`src/rtl/fft_pkg.sv`:
```
// Shared types and sizing helpers for the radix-2 DIT FFT stage sequencer.
package fft_pkg;

  typedef enum logic [1:0] {
    IDLE,
    RUN,
    DRAIN,
    DONE
  } fft_state_t;

  localparam int N_LOG2_DEFAULT   = 5;
  localparam int PIPE_LAT_DEFAULT = 2;

  function automatic int fft_n(input int n_log2);
    return 1 << n_log2;
  endfunction

  function automatic int fft_half_n(input int n_log2);
    return fft_n(n_log2) / 2;
  endfunction

endpackage

```
`src/rtl/fft_addr_gen.sv`:
```
// Combinational butterfly address generator: (stage s, butterfly k) -> A/B addresses and twiddle index.
module fft_addr_gen
  import fft_pkg::*;
#(
  parameter int N_LOG2 = N_LOG2_DEFAULT
) (
  input  logic [N_LOG2-1:0] s,
  input  logic [N_LOG2-2:0] k,
  output logic [N_LOG2-1:0] addr_a,
  output logic [N_LOG2-1:0] addr_b,
  output logic [N_LOG2-2:0] tw_addr
);

  localparam int TW_W = N_LOG2 - 1;

  logic [N_LOG2-1:0] half;
  logic [N_LOG2-1:0] pos;
  logic [N_LOG2-1:0] grp;
  logic [N_LOG2-1:0] base;
  logic [N_LOG2-1:0] tw_shift;

  always_comb begin
    half     = N_LOG2'(1) << s;
    pos      = {1'b0, k} & (half - N_LOG2'(1));
    grp      = {1'b0, k} >> s;
    // Each group spans 2*half entries; bit s of A is always 0, so B is A with bit s set.
    base     = (grp << s) << 1;
    tw_shift = N_LOG2'(TW_W) - s;
    addr_a   = base | pos;
    addr_b   = base | pos | half;
    tw_addr  = TW_W'(pos << tw_shift);
  end

endmodule

```
`src/rtl/fft_stage_sequencer.sv`:
```
// Issues one butterfly per cycle through all stages of an in-place radix-2 DIT FFT and
// returns the matching write-back addresses PIPE_LAT cycles later.
module fft_stage_sequencer
  import fft_pkg::*;
#(
  parameter int N_LOG2   = N_LOG2_DEFAULT,
  parameter int PIPE_LAT = PIPE_LAT_DEFAULT
) (
  input  logic              clk,
  input  logic              reset,
  input  logic              start,
  output logic              busy,
  output logic              done,
  output logic [N_LOG2-1:0] stage,
  output logic              rd_en,
  output logic [N_LOG2-1:0] rd_addr_a,
  output logic [N_LOG2-1:0] rd_addr_b,
  output logic [N_LOG2-2:0] tw_addr,
  output logic              wr_en,
  output logic [N_LOG2-1:0] wr_addr_a,
  output logic [N_LOG2-1:0] wr_addr_b
);

  localparam int HALF_N = fft_half_n(N_LOG2);
  localparam int K_W    = N_LOG2 - 1;
  localparam int DW     = $clog2(PIPE_LAT + 1);

  localparam logic [K_W-1:0]    K_LAST     = K_W'(HALF_N - 1);
  localparam logic [N_LOG2-1:0] S_LAST     = N_LOG2'(N_LOG2 - 1);
  localparam logic [DW-1:0]     DRAIN_LAST = DW'(PIPE_LAT - 1);

  typedef struct packed {
    logic              en;
    logic [N_LOG2-1:0] a;
    logic [N_LOG2-1:0] b;
  } wr_req_t;

  fft_state_t        state;
  fft_state_t        state_next;
  logic [N_LOG2-1:0] s_q;
  logic [K_W-1:0]    k_q;
  logic [DW-1:0]     drain_q;
  logic              issue;
  logic              stage_adv;

  logic [N_LOG2-1:0] gen_a;
  logic [N_LOG2-1:0] gen_b;
  logic [N_LOG2-2:0] gen_tw;

  wr_req_t           wr_pipe [PIPE_LAT];

  fft_addr_gen #(
    .N_LOG2 (N_LOG2)
  ) u_addr_gen (
    .s       (s_q),
    .k       (k_q),
    .addr_a  (gen_a),
    .addr_b  (gen_b),
    .tw_addr (gen_tw)
  );

  // NOTE: clocked blocks use non-blocking assignments so every register samples pre-edge values.
  always_ff @(posedge clk) begin
    if (reset) state <= IDLE;
    else       state <= state_next;
  end

  // NOTE: every signal gets a default before the case so no path can infer a latch.
  always_comb begin
    state_next = state;
    issue      = 1'b0;
    stage_adv  = 1'b0;
    case (state)
      IDLE: begin
        if (start) state_next = RUN;
      end
      RUN: begin
        issue = 1'b1;
        if (k_q == K_LAST) state_next = DRAIN;
      end
      DRAIN: begin
        if (drain_q == DRAIN_LAST) begin
          if (s_q == S_LAST) begin
            state_next = DONE;
          end else begin
            state_next = RUN;
            stage_adv  = 1'b1;
          end
        end
      end
      DONE: begin
        state_next = IDLE;
      end
      default: state_next = IDLE;
    endcase
  end

  // k wraps to 0 on its own after the last butterfly, so each stage starts at k=0.
  always_ff @(posedge clk) begin
    if (reset) begin
      s_q     <= '0;
      k_q     <= '0;
      drain_q <= '0;
    end else begin
      if (state == RUN) k_q <= k_q + K_W'(1);
      drain_q <= (state == DRAIN) ? drain_q + DW'(1) : '0;
      if (state == DONE)  s_q <= '0;
      else if (stage_adv) s_q <= s_q + N_LOG2'(1);
    end
  end

  // Outputs are registered one cycle behind the state that produced them.
  always_ff @(posedge clk) begin
    if (reset) begin
      busy      <= 1'b0;
      done      <= 1'b0;
      stage     <= '0;
      rd_en     <= 1'b0;
      rd_addr_a <= '0;
      rd_addr_b <= '0;
      tw_addr   <= '0;
    end else begin
      busy  <= (state == RUN) || (state == DRAIN);
      done  <= (state == DONE);
      stage <= (state == IDLE) ? '0 : s_q;
      rd_en <= issue;
      if (issue) begin
        rd_addr_a <= gen_a;
        rd_addr_b <= gen_b;
        tw_addr   <= gen_tw;
      end
    end
  end

  // NOTE: the write delay line is reset, unlike a data RAM, so an aborted run never emits a stray write.
  always_ff @(posedge clk) begin
    if (reset) begin
      for (int i = 0; i < PIPE_LAT; i++) wr_pipe[i] <= '0;
    end else begin
      wr_pipe[0] <= '{en: rd_en, a: rd_addr_a, b: rd_addr_b};
      for (int i = 1; i < PIPE_LAT; i++) wr_pipe[i] <= wr_pipe[i-1];
    end
  end

  assign wr_en     = wr_pipe[PIPE_LAT-1].en;
  assign wr_addr_a = wr_pipe[PIPE_LAT-1].a;
  assign wr_addr_b = wr_pipe[PIPE_LAT-1].b;

endmodule

```
`config.mk`:
```
export PLATFORM = asap7
export DESIGN_NAME = fft_stage_sequencer
export DESIGN_NICKNAME = d
export VERILOG_FILES = /design/src/rtl/fft_pkg.sv /design/src/rtl/fft_addr_gen.sv /design/src/rtl/fft_stage_sequencer.sv
export SDC_FILE = /design/constraint.sdc
export NUM_CORES = 1
export LEC_CHECK = 0
export BUFFER_PORTS_ARGS = -buffer_cell BUFx2_ASAP7_75t_R
export CORE_UTILIZATION = 62
export CORNER = TC
export DETAILED_ROUTE_END_ITERATION = 8
export GPL_TIMING_DRIVEN = 0
export HOLD_SLACK_MARGIN = 12.0
export PLACE_DENSITY = 0.95
export SETUP_SLACK_MARGIN = 30.0
export SYNTH_ARGS = -nofsm -noshare
export SYNTH_HDL_FRONTEND = slang
export SYNTH_SLANG_ARGS = --single-unit
```
`constraint.sdc`:
```
# times in ps, capacitances in fF
create_clock -name clk -period 595 [get_ports clk]
set_input_delay 89.25 -clock clk [delete_from_list [all_inputs] [get_ports clk]]
set_output_delay 89.25 -clock clk [all_outputs]
set_load 5 [all_outputs]
```
==> summary.md, run 1 <==
| Metric | Value |
|---|---|
| Post-synth top cells | DFFHQNx1 (57), INVx1 (47), NOR2x1 (34) |
| First-pass GRT wire length | about 910 um |
| M3 Routed Length | approximately 280 um |
| Power Density | between 6000 and 7000 nW/um^2 |
| Drt pass-1 iters | 2 |
| # rows | 27 |
| Clock root buffer | BUFx2 |
| Die ar. | 90.4 um^2 |
| Mean post-synth cell area | 0.130 um^2 |
| Post-DRT Antenna Nets | 0 |
| Worst-path clk slew | 31 ps |
| Syn Inst Count | between 200 and 300 |
| Top-count cell post-synth | DFFHQNx1 |
| CP Max Fanout | 8 |
| Setup violators final | 0 |
| Total Nets Final | between 300 and 400 |
| Max Fclk | 3730 MHz |
| Die Wd | about 9.5 um |
| Layout cell share with drive strength beyond 1 | between 30% and 40% |
| WL final | about 550 um |
| Vias per cell | slightly below 6 |
| Num CTS Buffers | 9 |
| GP Congestion | ~0.50 |
| Hold_buf cts | 0 |
| Clock Path Buffers | 2 |
| Global Route Usage Sum | about 8% |
| CP Class | flop to flop |
| CP endpoint kind | flop |
| I/O pin total | 36 |
| GR Overflow Total | 0 |
| Number of fill cells | approximately 260 |
| Final Hold Vio Count | 0 |
| CTS-repair resized insts | 0 |
| Synth unique cells | 31 |
| Synth area leaders | DFFHQNx1 (48%), NOR2x1 (8.5%), INVx1 (5.9%) |
| Postcts setup bufs | 0 |
| Die Span Y | between 9 and 10 um |
| Worst setup SP type | flop |
| Worst-Skew Late Latency | a little over 60 ps |
| Largest net degree at the start of global routing | 11 |
| Avg WL per Cell | 1.46 um |
| Final TNS setup | 0 ps |
| H-tree levels | 3 |
| Synth Cell Area | 34.9 um^2 |
| Final worst slack | around 330 ps |
| IO buf count | 35 |
| Class of the tightest hold or removal check | flop to flop |
| P&R area growth vs syn | 18.0% |
| Slew margin rel. | 76.4% |
| DR vias | around 2200 |
| Clock Skews | between 5 and 6 ps |
| Post-Layout Inst Area | ~41 um^2 |
| Synth async-reset ratio | 0% |
| FF+latch count, synth | 57 |
| Final worst-path cycle share | 45.0% |
| Vias in the first global route | just over 2000 |
| Hpwl dp | ~400 um |
| Data required, critical path | ~650 ps |
| CP arrival | 326 ps |
| Starting Density | between 60 and 70% |
| Max VDD drop | between 1500 and 2000 uV |
| Post-placement cell area | about 39 um^2 |
| Setup WS pre-CTS | roughly 330 ps |
| Leading area contributor after synthesis | DFFHQNx1 |
| Synth warnings | 1 |
| CTS sink count | 57 |
| Drt initial violations | 73 |
| Wl on M2 | 193 um |
| DR DRC count | 0 |
| Core Region | approximately 54 um^2 |
| Worst R2R Setup Slack | between 300 and 400 ps |
| Share of the synthesized area in the top cell type | ~48% |
| Final min period | roughly 270 ps |
| WHS | 44.8 ps |
| Net Count, Synth | between 200 and 300 |
| Count of pins over their slew limit | 0 |
| RSZ-0062 raised after global routing | no |
| Pleak | between 0.03 and 0.04 uW |
| Max Cap Violations | 0 |
| CTS tree | built |
| Post-synthesis sequential area ratio | a little under half |
| Prevailing post-synth register cell | DFFHQNx1 |
| Antenna diodes | 0 |
| Status | complete, no violations |
| DR WL M4 | slightly below 60 um |
| Worst-margin pin slew | about 76 ps |
[stage by stage]
step	total power (uW)	util, %	cells
floorplan	158	-	268
global placement	165	71.9	357
detailed placement	165	71.9	357
CTS	268	75.9	373
global route	274	75.9	373
finish	268	75.9	373
[worst paths after layout]
| path | startpoint | to | cells past startpoint |
|---|---|---|---|
| worst max-delay path | s_q[4]$_SDFFE_PP0P_ | s_q[3]$_SDFFE_PP0P_ | 5 |
| worst min-delay path | wr_pipe[0][4]$_SDFF_PP0_ | wr_pipe[0][15]$_SDFF_PP0_ | 1 |
| worst max register to register | s_q[4]$_SDFFE_PP0P_ | s_q[3]$_SDFFE_PP0P_ | 5 |
| worst min register to register | wr_pipe[0][4]$_SDFF_PP0_ | wr_pipe[0][15]$_SDFF_PP0_ | 1 |
[sequential cells by signal, indices dropped and copies added (netlist names)]
| signal | count |
|---|---|
| wr_pipe | 22 |
| rd_addr_a | 5 |
| rd_addr_b | 5 |
| s_q | 5 |
| stage | 5 |
| k_q | 4 |
| tw_addr | 4 |
| drain_q | 2 |
| state | 2 |
| busy | 1 |
| done | 1 |
| rd_en | 1 |
[placed cells by master, fill, tap and decap left out, types with 3 or more instances in the layout]
cell type  netlist  final
OA21x2           6      6
OA22x2           3      3
BUFx3            3      3
AO21x1          10     10
BUFx2           19     63
AND2x2          14     14
BUFx4f           0      3
OA211x2          3      3
NOR2x1          34     34
DFFHQNx1        57     57
AND3x1          16     16
NAND2x1          8      8
AOI211x1         3      3
OR3x1           10     10
XNOR2x2          7      7
OR4x1            7      7
INVx1           47     47
[worst max-delay path: stages, from the launching register on]
cell	delay [ps]
DFFHQNx1	79
NAND2x1	44
OR3x2	39
AND5x1	46
XNOR2x2	36
AND2x2	19
[metal layers]
| layer | global-route usage, % | share of wire, % | vias to the layer above |
|---|---|---|---|
| M1 | - | - | 932 |
| M4 | 3.81 | 11 | 23 |
| M5 | 2.26 | 3.3 | 0 |
| M7 | 0 | 0 | - |
| M2 | 15.9 | 35 | 1114 |
| M6 | 0 | 0 | 0 |
| M3 | 17.1 | 51 | 110 |
[cell type report]
cell class	count	area [um^2]	area share, %
plain buffers	25	2.11	5.13
multi-input cells	139	14.1	34.3
inverters	47	2.06	4.99
well taps	54	1.57	3.82
repair buffers	35	2.55	6.19
clock buffers	15	2.08	5.06
flip-flops and latches	57	16.6	40.3
clock inverters	1	0.0729	0.177
[cells by family after synthesis]
kind of cell / count (synthesis) / share of synthesized area [%]
AOI/OAI and AO/OA: 33 / 11.2
xor gates and xnor gates: 9 / 4.13
buffers and inverters: 72 / 11.9
DFF: 57 / 47.6
and+or+nand+nor: 97 / 25.2
[power breakdown]
| group | switching [uW] | total, uW | internal, uW |
|---|---|---|---|
| clock network | 43.0 | 108 | 65.1 |
| logic | 20.4 | 33.7 | 13.3 |
| registers | 3.76 | 126 | 122 |
| total | 67.2 | 268 | 201 |
Note: power is estimated with default switching activity, not from simulation.
==> run 2, diff against run 1 <==
--- a/config.mk
+++ b/config.mk
@@ -6,12 +6,12 @@
 export NUM_CORES = 1
 export LEC_CHECK = 0
 export BUFFER_PORTS_ARGS = -buffer_cell BUFx2_ASAP7_75t_R
-export CORE_UTILIZATION = 62
+export CORE_UTILIZATION = 52
 export CORNER = TC
 export DETAILED_ROUTE_END_ITERATION = 8
 export GPL_TIMING_DRIVEN = 0
 export HOLD_SLACK_MARGIN = 12.0
-export PLACE_DENSITY = 0.95
+export PLACE_DENSITY = 0.88
 export SETUP_SLACK_MARGIN = 30.0
 export SYNTH_ARGS = -nofsm -noshare
 export SYNTH_HDL_FRONTEND = slang
==> constraint.sdc (replaced) <==
# times in ps, capacitances in fF
create_clock -name clk -period 230 [get_ports clk]
set_input_delay 34.5 -clock clk [delete_from_list [all_inputs] [get_ports clk]]
set_output_delay 34.5 -clock clk [all_outputs]
set_load 5 [all_outputs]
==> summary.md, run 2 (synthesized netlist as in run 1, its figures left out) <==
| Metric | Value |
|---|---|
| Final worst-path cycle share | 105% (was 45.0%) |
| Post-DRT Antenna Nets | 0 (unchanged) |
| Clock Path Buffers | 2 (unchanged) |
| Failing checks | negative setup slack |
| Starting Density | 52.9% (was 64.3%) |
| M3 Routed Length | 372 um (was 276 um) |
| Vias per cell | 6.09 (was 5.84) |
| CTS tree | built (unchanged) |
| Die ar. | 104 um^2 (was 90.4 um^2) |
| Number of fill cells | 284 (was 259) |
| Vias in the first global route | 2336 (was 2054) |
| Die Span Y | 10.2 um (was 9.51 um) |
| Wl on M2 | 231 um (was 193 um) |
| Clock Skews | 5.50 ps (was 5.33 ps) |
| Worst setup SP type | flop (unchanged) |
| Num CTS Buffers | 9 (unchanged) |
| Largest net degree at the start of global routing | 11 (unchanged) |
| Worst-Skew Late Latency | 62 ps (was 61 ps) |
| Final worst slack | -12.4 ps (was 327 ps) |
| DR DRC count | 0 (unchanged) |
| Core Util, Final | 71.6% (was 75.9%) |
| Final TNS setup | -37.7 ps (was 0 ps) |
| Max VDD drop | 4160 uV (was 1640 uV) |
| RSZ-0062 raised after global routing | yes (was no) |
| Worst-path clk slew | 31 ps (about the same) |
| CP endpoint kind | flop (unchanged) |
| Hold Path Cell Cnt | 4 (was 1) |
| Avg WL per Cell | 1.63 um (was 1.46 um) |
| First-pass GRT wire length | 1060 um (was 912 um) |
| I/O pin total | 36 (unchanged) |
| Die Wd | 10.2 um (was 9.51 um) |
| Worst R2R Setup Slack | -12 ps (was 327 ps) |
| Hold wc startpoint | start (was wr_pipe[0][4]$_SDFF_PP0_) |
| Max Cap Violations | 0 (unchanged) |
| # rows | 30 (was 27) |
| Total Nets Final | 362 (was 317) |
| Final min period | 242 ps (was 268 ps) |
| Hpwl dp | 409 um (was 401 um) |
| CTS sink count | 57 (unchanged) |
| Launch point of the worst reg-to-reg path | s_q[4]$_SDFFE_PP0P_ (unchanged) |
| CP arrival | 301 ps (was 326 ps) |
| P&R area growth vs syn | 35.4% (was 18.0%) |
| Max Fclk | 4130 MHz (was 3730 MHz) |
| Data required, critical path | 289 ps (was 653 ps) |
| GR Overflow Total | 0 (unchanged) |
| Drt initial violations | 51 (was 73) |
| Setup violators final | 7 (was 0) |
| Power consumption | 678 uW (was 268 uW) |
| Hold Path End | state[0]$_SDFFE_PP0P_ (was wr_pipe[0][15]$_SDFF_PP0_) |
| Drt pass-1 iters | 2 (unchanged) |
| Final Hold Vio Count | 0 (unchanged) |
| WL final | 693 um (was 546 um) |
| Commonest cells after routing, fill and taps aside | BUFx3 (61), DFFHQNx1 (55), INVx1 (44) (was BUFx2 (63), DFFHQNx1 (57), INVx1 (47)) |
| Status | finished with violations (was complete, no violations) |
| R2R depth | 6 (was 5) |
| Pleak | 0.0544 uW (was 0.0399 uW) |
| Worst-margin pin slew | 75.1 ps (was 75.6 ps) |
| Power Density | 14300 nW/um^2 (was 6500 nW/um^2) |
| CP Max Fanout | 8 (unchanged) |
| CP Class | flop to flop (unchanged) |
| Global Route Usage Sum | 8.35% (was 8.04%) |
| Reg2reg end | rd_addr_b[0]$_SDFFE_PP0P_ (was s_q[3]$_SDFFE_PP0P_) |
| Max reg flops | 22 (unchanged) |
| Commonest non-fill, non-tap cell in the layout | BUFx3 (was BUFx2) |
| DR WL M4 | 66 um (was 58 um) |
| Layout cell share with drive strength beyond 1 | 46.7% (was 35.7%) |
| Core Region | 66.0 um^2 (was 54.3 um^2) |
| Antenna diodes | 0 (unchanged) |
| Count of pins over their slew limit | 0 (unchanged) |
| Clock root buffer | BUFx2 (unchanged) |
| DR vias | 2583 (was 2179) |
| H-tree levels | 3 (unchanged) |
| Reg with most FFs | wr_pipe (unchanged) |
| Slew margin rel. | 76.5% (was 76.4%) |
| Class of the tightest hold or removal check | input pin to flop (was flop to flop) |
| IO buf count | 35 (unchanged) |
| GP Congestion | 0.508 (was 0.503) |
## run 2: what timing repair did
item,CTS,global route
pin swaps,18,10
hold buffers,2,0
setup buffers,31,11
resized for setup,55,30
endpoints found under the hold margin,2,0
setup endpoints to repair,38,50
gates cloned,0,1
## run 2: critical path, stage by stage (launching register included)
cell and delay (ps):
DFFHQNx2 74, AND3x1 26, BUFx6f 18, BUFx3 24, AND3x4 32, OR3x1 28
OA211x2 35
## run 2: how the worst max path moves through the flow
stage                        startpoint                   endpoint  slack (ps)  depth (start not counted)
finish              s_q[4]$_SDFFE_PP0P_  rd_addr_b[0]$_SDFFE_PP0P_         -12                          6
floorplan           s_q[4]$_SDFFE_PP0P_    tw_addr[3]$_SDFFE_PP0P_         -13                          6
detailed placement  s_q[4]$_SDFFE_PP0P_        s_q[3]$_SDFFE_PP0P_         -28                          5
global route        s_q[3]$_SDFFE_PP0P_    tw_addr[3]$_SDFFE_PP0P_         -14                          7
global placement    s_q[4]$_SDFFE_PP0P_        s_q[3]$_SDFFE_PP0P_         -26                          5
CTS                 s_q[3]$_SDFFE_PP0P_    tw_addr[3]$_SDFFE_PP0P_         -10                          7
## run 2: cell type report
| cell class | count | area, um^2 | area share, % |
|---|---|---|---|
| inverters | 47 | 2.16 | 4.56 |
| repair buffers | 80 | 7.77 | 16.4 |
| clock buffers | 13 | 1.49 | 3.14 |
| clock inverters | 3 | 0.219 | 0.462 |
| multi-input cells | 139 | 14.7 | 31.0 |
| plain buffers | 25 | 2.60 | 5.49 |
| flip-flops and latches | 57 | 16.7 | 35.2 |
| well taps | 60 | 1.75 | 3.70 |
## run 2: report_power, final
part	internal, uW	total, uW	switching [uW]
clock	117	231	113
sequential	317	325	8.38
combinational	59.6	122	62.6
## run 2: per-layer routing
metal | vias to the layer above | global-route usage, % | part of all wire (%)
M1 | 1022 | - | -
M2 | 1361 | 15.9 | 33
M3 | 163 | 18.2 | 54
M4 | 37 | 2.86 | 9.5
M5 | 0 | 3.57 | 3.2
M6 | 0 | 0 | 0
M7 | - | 0 | 0
## run 2: metrics by stage
stage                     hold WS, ps  cell area (um^2)  cells  setup WS [ps]
after floorplan                  32.1              35.0    268          -13.0
after global routing             18.5              47.3    424          -14.5
after global placement           49.0              39.3    363          -26.3
after detailed placement         49.1              39.3    363          -28.0
final                            22.4              47.3    424          -12.4
after CTS                        20.8              45.4    412          -10.2
==> run 3, diff against run 2 <==
--- a/config.mk
+++ b/config.mk
@@ -6,6 +6,8 @@
 export NUM_CORES = 1
 export LEC_CHECK = 0
 export BUFFER_PORTS_ARGS = -buffer_cell BUFx2_ASAP7_75t_R
+export CORE_ASPECT_RATIO = 0.8
+export CORE_MARGIN = 1.2
 export CORE_UTILIZATION = 52
 export CORNER = TC
 export DETAILED_ROUTE_END_ITERATION = 8
@@ -15,4 +17,6 @@
 export SETUP_SLACK_MARGIN = 30.0
 export SYNTH_ARGS = -nofsm -noshare
 export SYNTH_HDL_FRONTEND = slang
+export SYNTH_HIERARCHICAL = 1
+export SYNTH_MINIMUM_KEEP_SIZE = 0
 export SYNTH_SLANG_ARGS = --single-unit
==> summary.md, run 3 <==
| Metric | Value |
|---|---|
| Antenna diodes | 0 (unchanged) |
| Class of the tightest hold or removal check | input pin to flop (unchanged) |
| Drt initial violations | 75 (was 51) |
| Worst-margin pin slew | 81.1 ps (was 75.1 ps) |
| Total Nets Final | 349 (was 362) |
| Final min period | 261 ps (was 242 ps) |
| M3 Routed Length | 315 um (was 372 um) |
| Mean post-synth cell area | 0.129 um^2 (was 0.130 um^2) |
| CP Max Fanout | 4 (was 8) |
| Status | finished with violations (unchanged) |
| Slowest stage delay, CP | 57 ps (was 74 ps) |
| Pleak | 0.0506 uW (was 0.0544 uW) |
| Synth unique cells | 29 (was 31) |
| Net Count, Synth | 271 (unchanged) |
| Die Span Y | 9.71 um (was 10.2 um) |
| CTS sink count | 57 (unchanged) |
| Count of pins over their slew limit | 0 (unchanged) |
| CTS tree | built (unchanged) |
| DR vias | 2563 (was 2583) |
| Clock Path Buffers | 2 (unchanged) |
| Share of the synthesized area in the top cell type | 47.9% (was 47.6%) |
| Max reg flops | 22 (unchanged) |
| Commonest non-fill, non-tap cell in the layout | DFFHQNx1 (was BUFx3) |
| Largest net degree at the start of global routing | 11 (unchanged) |
| Post-synth top cells | DFFHQNx1 (57), INVx1 (50), NOR2x1 (29) (was DFFHQNx1 (57), INVx1 (47), NOR2x1 (34)) |
| Post-synthesis sequential area ratio | 47.9% (was 47.6%) |
| Worst-path clk slew | 33 ps (was 31 ps) |
| Final Hold Vio Count | 0 (unchanged) |
| Data required, critical path | 289 ps (about the same) |
| P&R area growth vs syn | 29.8% (was 35.4%) |
| First-pass GRT wire length | 1030 um (was 1060 um) |
| Hold wc startpoint | reset (was start) |
| Hpwl dp | 425 um (was 409 um) |
| CP arrival | 320 ps (was 301 ps) |
| Failing checks | negative setup slack (unchanged) |
| Cell Chain, Critical Path | BUFx6f > INVx4 > BUFx6f > NOR2x2 > AND2x4 > AO32x1 > OR3x1 > OR3x1 > OA211x2 (was AND3x1 > BUFx6f > BUFx3 > AND3x4 > OR3x1 > OA211x2) |
| RSZ-0062 raised after global routing | yes (unchanged) |
| Post-DRT Antenna Nets | 0 (unchanged) |
| Wl on M2 | 254 um (was 231 um) |
| Final worst-path cycle share | 114% (was 105%) |
| CP max stage cell | DFFHQNx1 (was DFFHQNx2) |
| Max Cap Violations | 0 (unchanged) |
| FF+latch count, synth | 57 (unchanged) |
| CP Class | flop to flop (unchanged) |
| Drt pass-1 iters | 4 (was 2) |
| Synth Cell Area | 34.7 um^2 (was 34.9 um^2) |
| CP endpoint kind | flop (unchanged) |
| Max Fclk | 3820 MHz (was 4130 MHz) |
| Top-count cell post-synth | DFFHQNx1 (unchanged) |
| Die ar. | 112 um^2 (was 104 um^2) |
| Synth warnings | 33 (was 1) |
| Num CTS Buffers | 9 (unchanged) |
| Slew margin rel. | 74.7% (was 76.5%) |
| I/O pin total | 36 (unchanged) |
| Layout cell share with drive strength beyond 1 | 46.2% (was 46.7%) |
| GR Overflow Total | 0 (unchanged) |
| Syn Inst Count | 268 (unchanged) |
| Vias in the first global route | 2299 (was 2336) |
| WL final | 658 um (was 693 um) |
| Vias per cell | 6.36 (was 6.09) |
| Global Route Usage Sum | 6.95% (was 8.35%) |
| Power consumption | 735 uW (was 678 uW) |
| Final worst slack | -31.4 ps (was -12.4 ps) |
| # rows | 26 (was 30) |
| WHS | 12.8 ps (was 22.4 ps) |
| Worst-Skew Late Latency | 62 ps (about the same) |
| Avg WL per Cell | 1.63 um (about the same) |
| Prevailing post-synth register cell | DFFHQNx1 (unchanged) |
| Setup violators final | 10 (was 7) |
| Reg with most FFs | wr_pipe (unchanged) |
| Number of fill cells | 247 (was 284) |
| IO buf count | 34 (was 35) |
| Core Region | 63.7 um^2 (was 66.0 um^2) |
| GP Congestion | 0.548 (was 0.508) |
| Die Wd | 11.5 um (was 10.2 um) |
| Starting Density | 54.5% (was 52.9%) |
| Clock Skews | 5.34 ps (was 5.50 ps) |
| Synth async-reset ratio | 0% (unchanged) |
| Post-placement cell area | 38.8 um^2 (was 39.3 um^2) |
| Power Density | 16300 nW/um^2 (was 14300 nW/um^2) |
| Crit. Startpoint | s_q[0]$_SDFFE_PP0P_ (was s_q[4]$_SDFFE_PP0P_) |
| Launch point of the worst reg-to-reg path | s_q[0]$_SDFFE_PP0P_ (was s_q[4]$_SDFFE_PP0P_) |
| Max VDD drop | 6360 uV (was 4160 uV) |
| Core Util, Final | 70.7% (was 71.6%) |
| DR DRC count | 0 (unchanged) |
| DR WL M4 | 61 um (was 66 um) |
| Commonest cells after routing, fill and taps aside | DFFHQNx1 (56), BUFx3 (51), INVx1 (41) (was BUFx3 (61), DFFHQNx1 (55), INVx1 (44)) |
| Clock root buffer | BUFx2 (unchanged) |
| Synth area leaders | DFFHQNx1 (48%), NOR2x1 (7.3%), INVx1 (6.3%) (was DFFHQNx1 (48%), NOR2x1 (8.5%), INVx1 (5.9%)) |
| Worst setup SP type | flop (unchanged) |
| Post-Layout Inst Area | 45.0 um^2 (was 47.3 um^2) |
| Leading area contributor after synthesis | DFFHQNx1 (unchanged) |
| H-tree levels | 3 (unchanged) |
| Final TNS setup | -165 ps (was -37.7 ps) |
[run 3: worst paths after layout]
check / endpoint / slack (ps) / cells past startpoint
max reg2reg: tw_addr[3]$_SDFFE_PP0P_ / -31 / 9
max: tw_addr[3]$_SDFFE_PP0P_ / -31 / 9
min reg2reg: wr_pipe[0][18]$_SDFF_PP0_ / 43 / 1
min: wr_pipe[0][4]$_SDFF_PP0_ / 13 / 3
[run 3: metrics by stage]
stage | setup WS [ps] | cells
finish | -31.4 | 403
detailed placement | -49.4 | 354
floorplan | -35.9 | 268
global route | -34.9 | 403
CTS | -31.4 | 389
global placement | -46.9 | 354
[run 3: final cells by class]
cell class              instances  area, um^2  share of cell area (%)
repair buffers                 67        6.42                    14.2
flip-flops and latches         57        16.6                    36.9
inverters                      52        2.49                    5.54
clock buffers                  14        1.84                    4.08
multi-input cells             137        13.9                    31.0
clock inverters                 2       0.146                   0.324
plain buffers                  22        2.04                    4.53
well taps                      52        1.52                    3.37
[run 3: logic make-up (layout without fill, tap and decap cells)]
logic type	count (synthesis)	count (layout)	synth area share (%)
AND/OR/NAND/NOR	93	93	25.1
flip-flops	57	57	47.9
XOR/XNOR	4	4	1.89
AO/OA/AOI/OAI	40	40	13.2
buffers and inverters	74	157	11.9
[run 3: routing by layer]
metal  share of wire (%)  track usage, %
M4                   9.3            2.29
M5                   4.1            3.09
M7                     0               0
M6                     0               0
M2                    39            15.3
M3                    48            13.3
[run 3: worst max-delay path: cells and delay by family, from the launching register on]
kind	cells	cell delay, ps
DFF	1	57
buffers and inverters	3	47
and+or+nand+nor	4	89
AOI/OAI and AO/OA	2	64
[run 3: report_power, final]
group | switching, uW | total, uW | internal (uW)
registers | 10.7 | 335 | 325
clock network | 112 | 261 | 148
logic | 73.2 | 138 | 65.1
[run 3: timing repair]
item,in CTS,in global routing
endpoints found under the setup margin,33,51
resized for setup,36,32
setup buffers,17,14
hold buffers,2,0
hold endpoints to repair,5,0
pin swaps,13,15
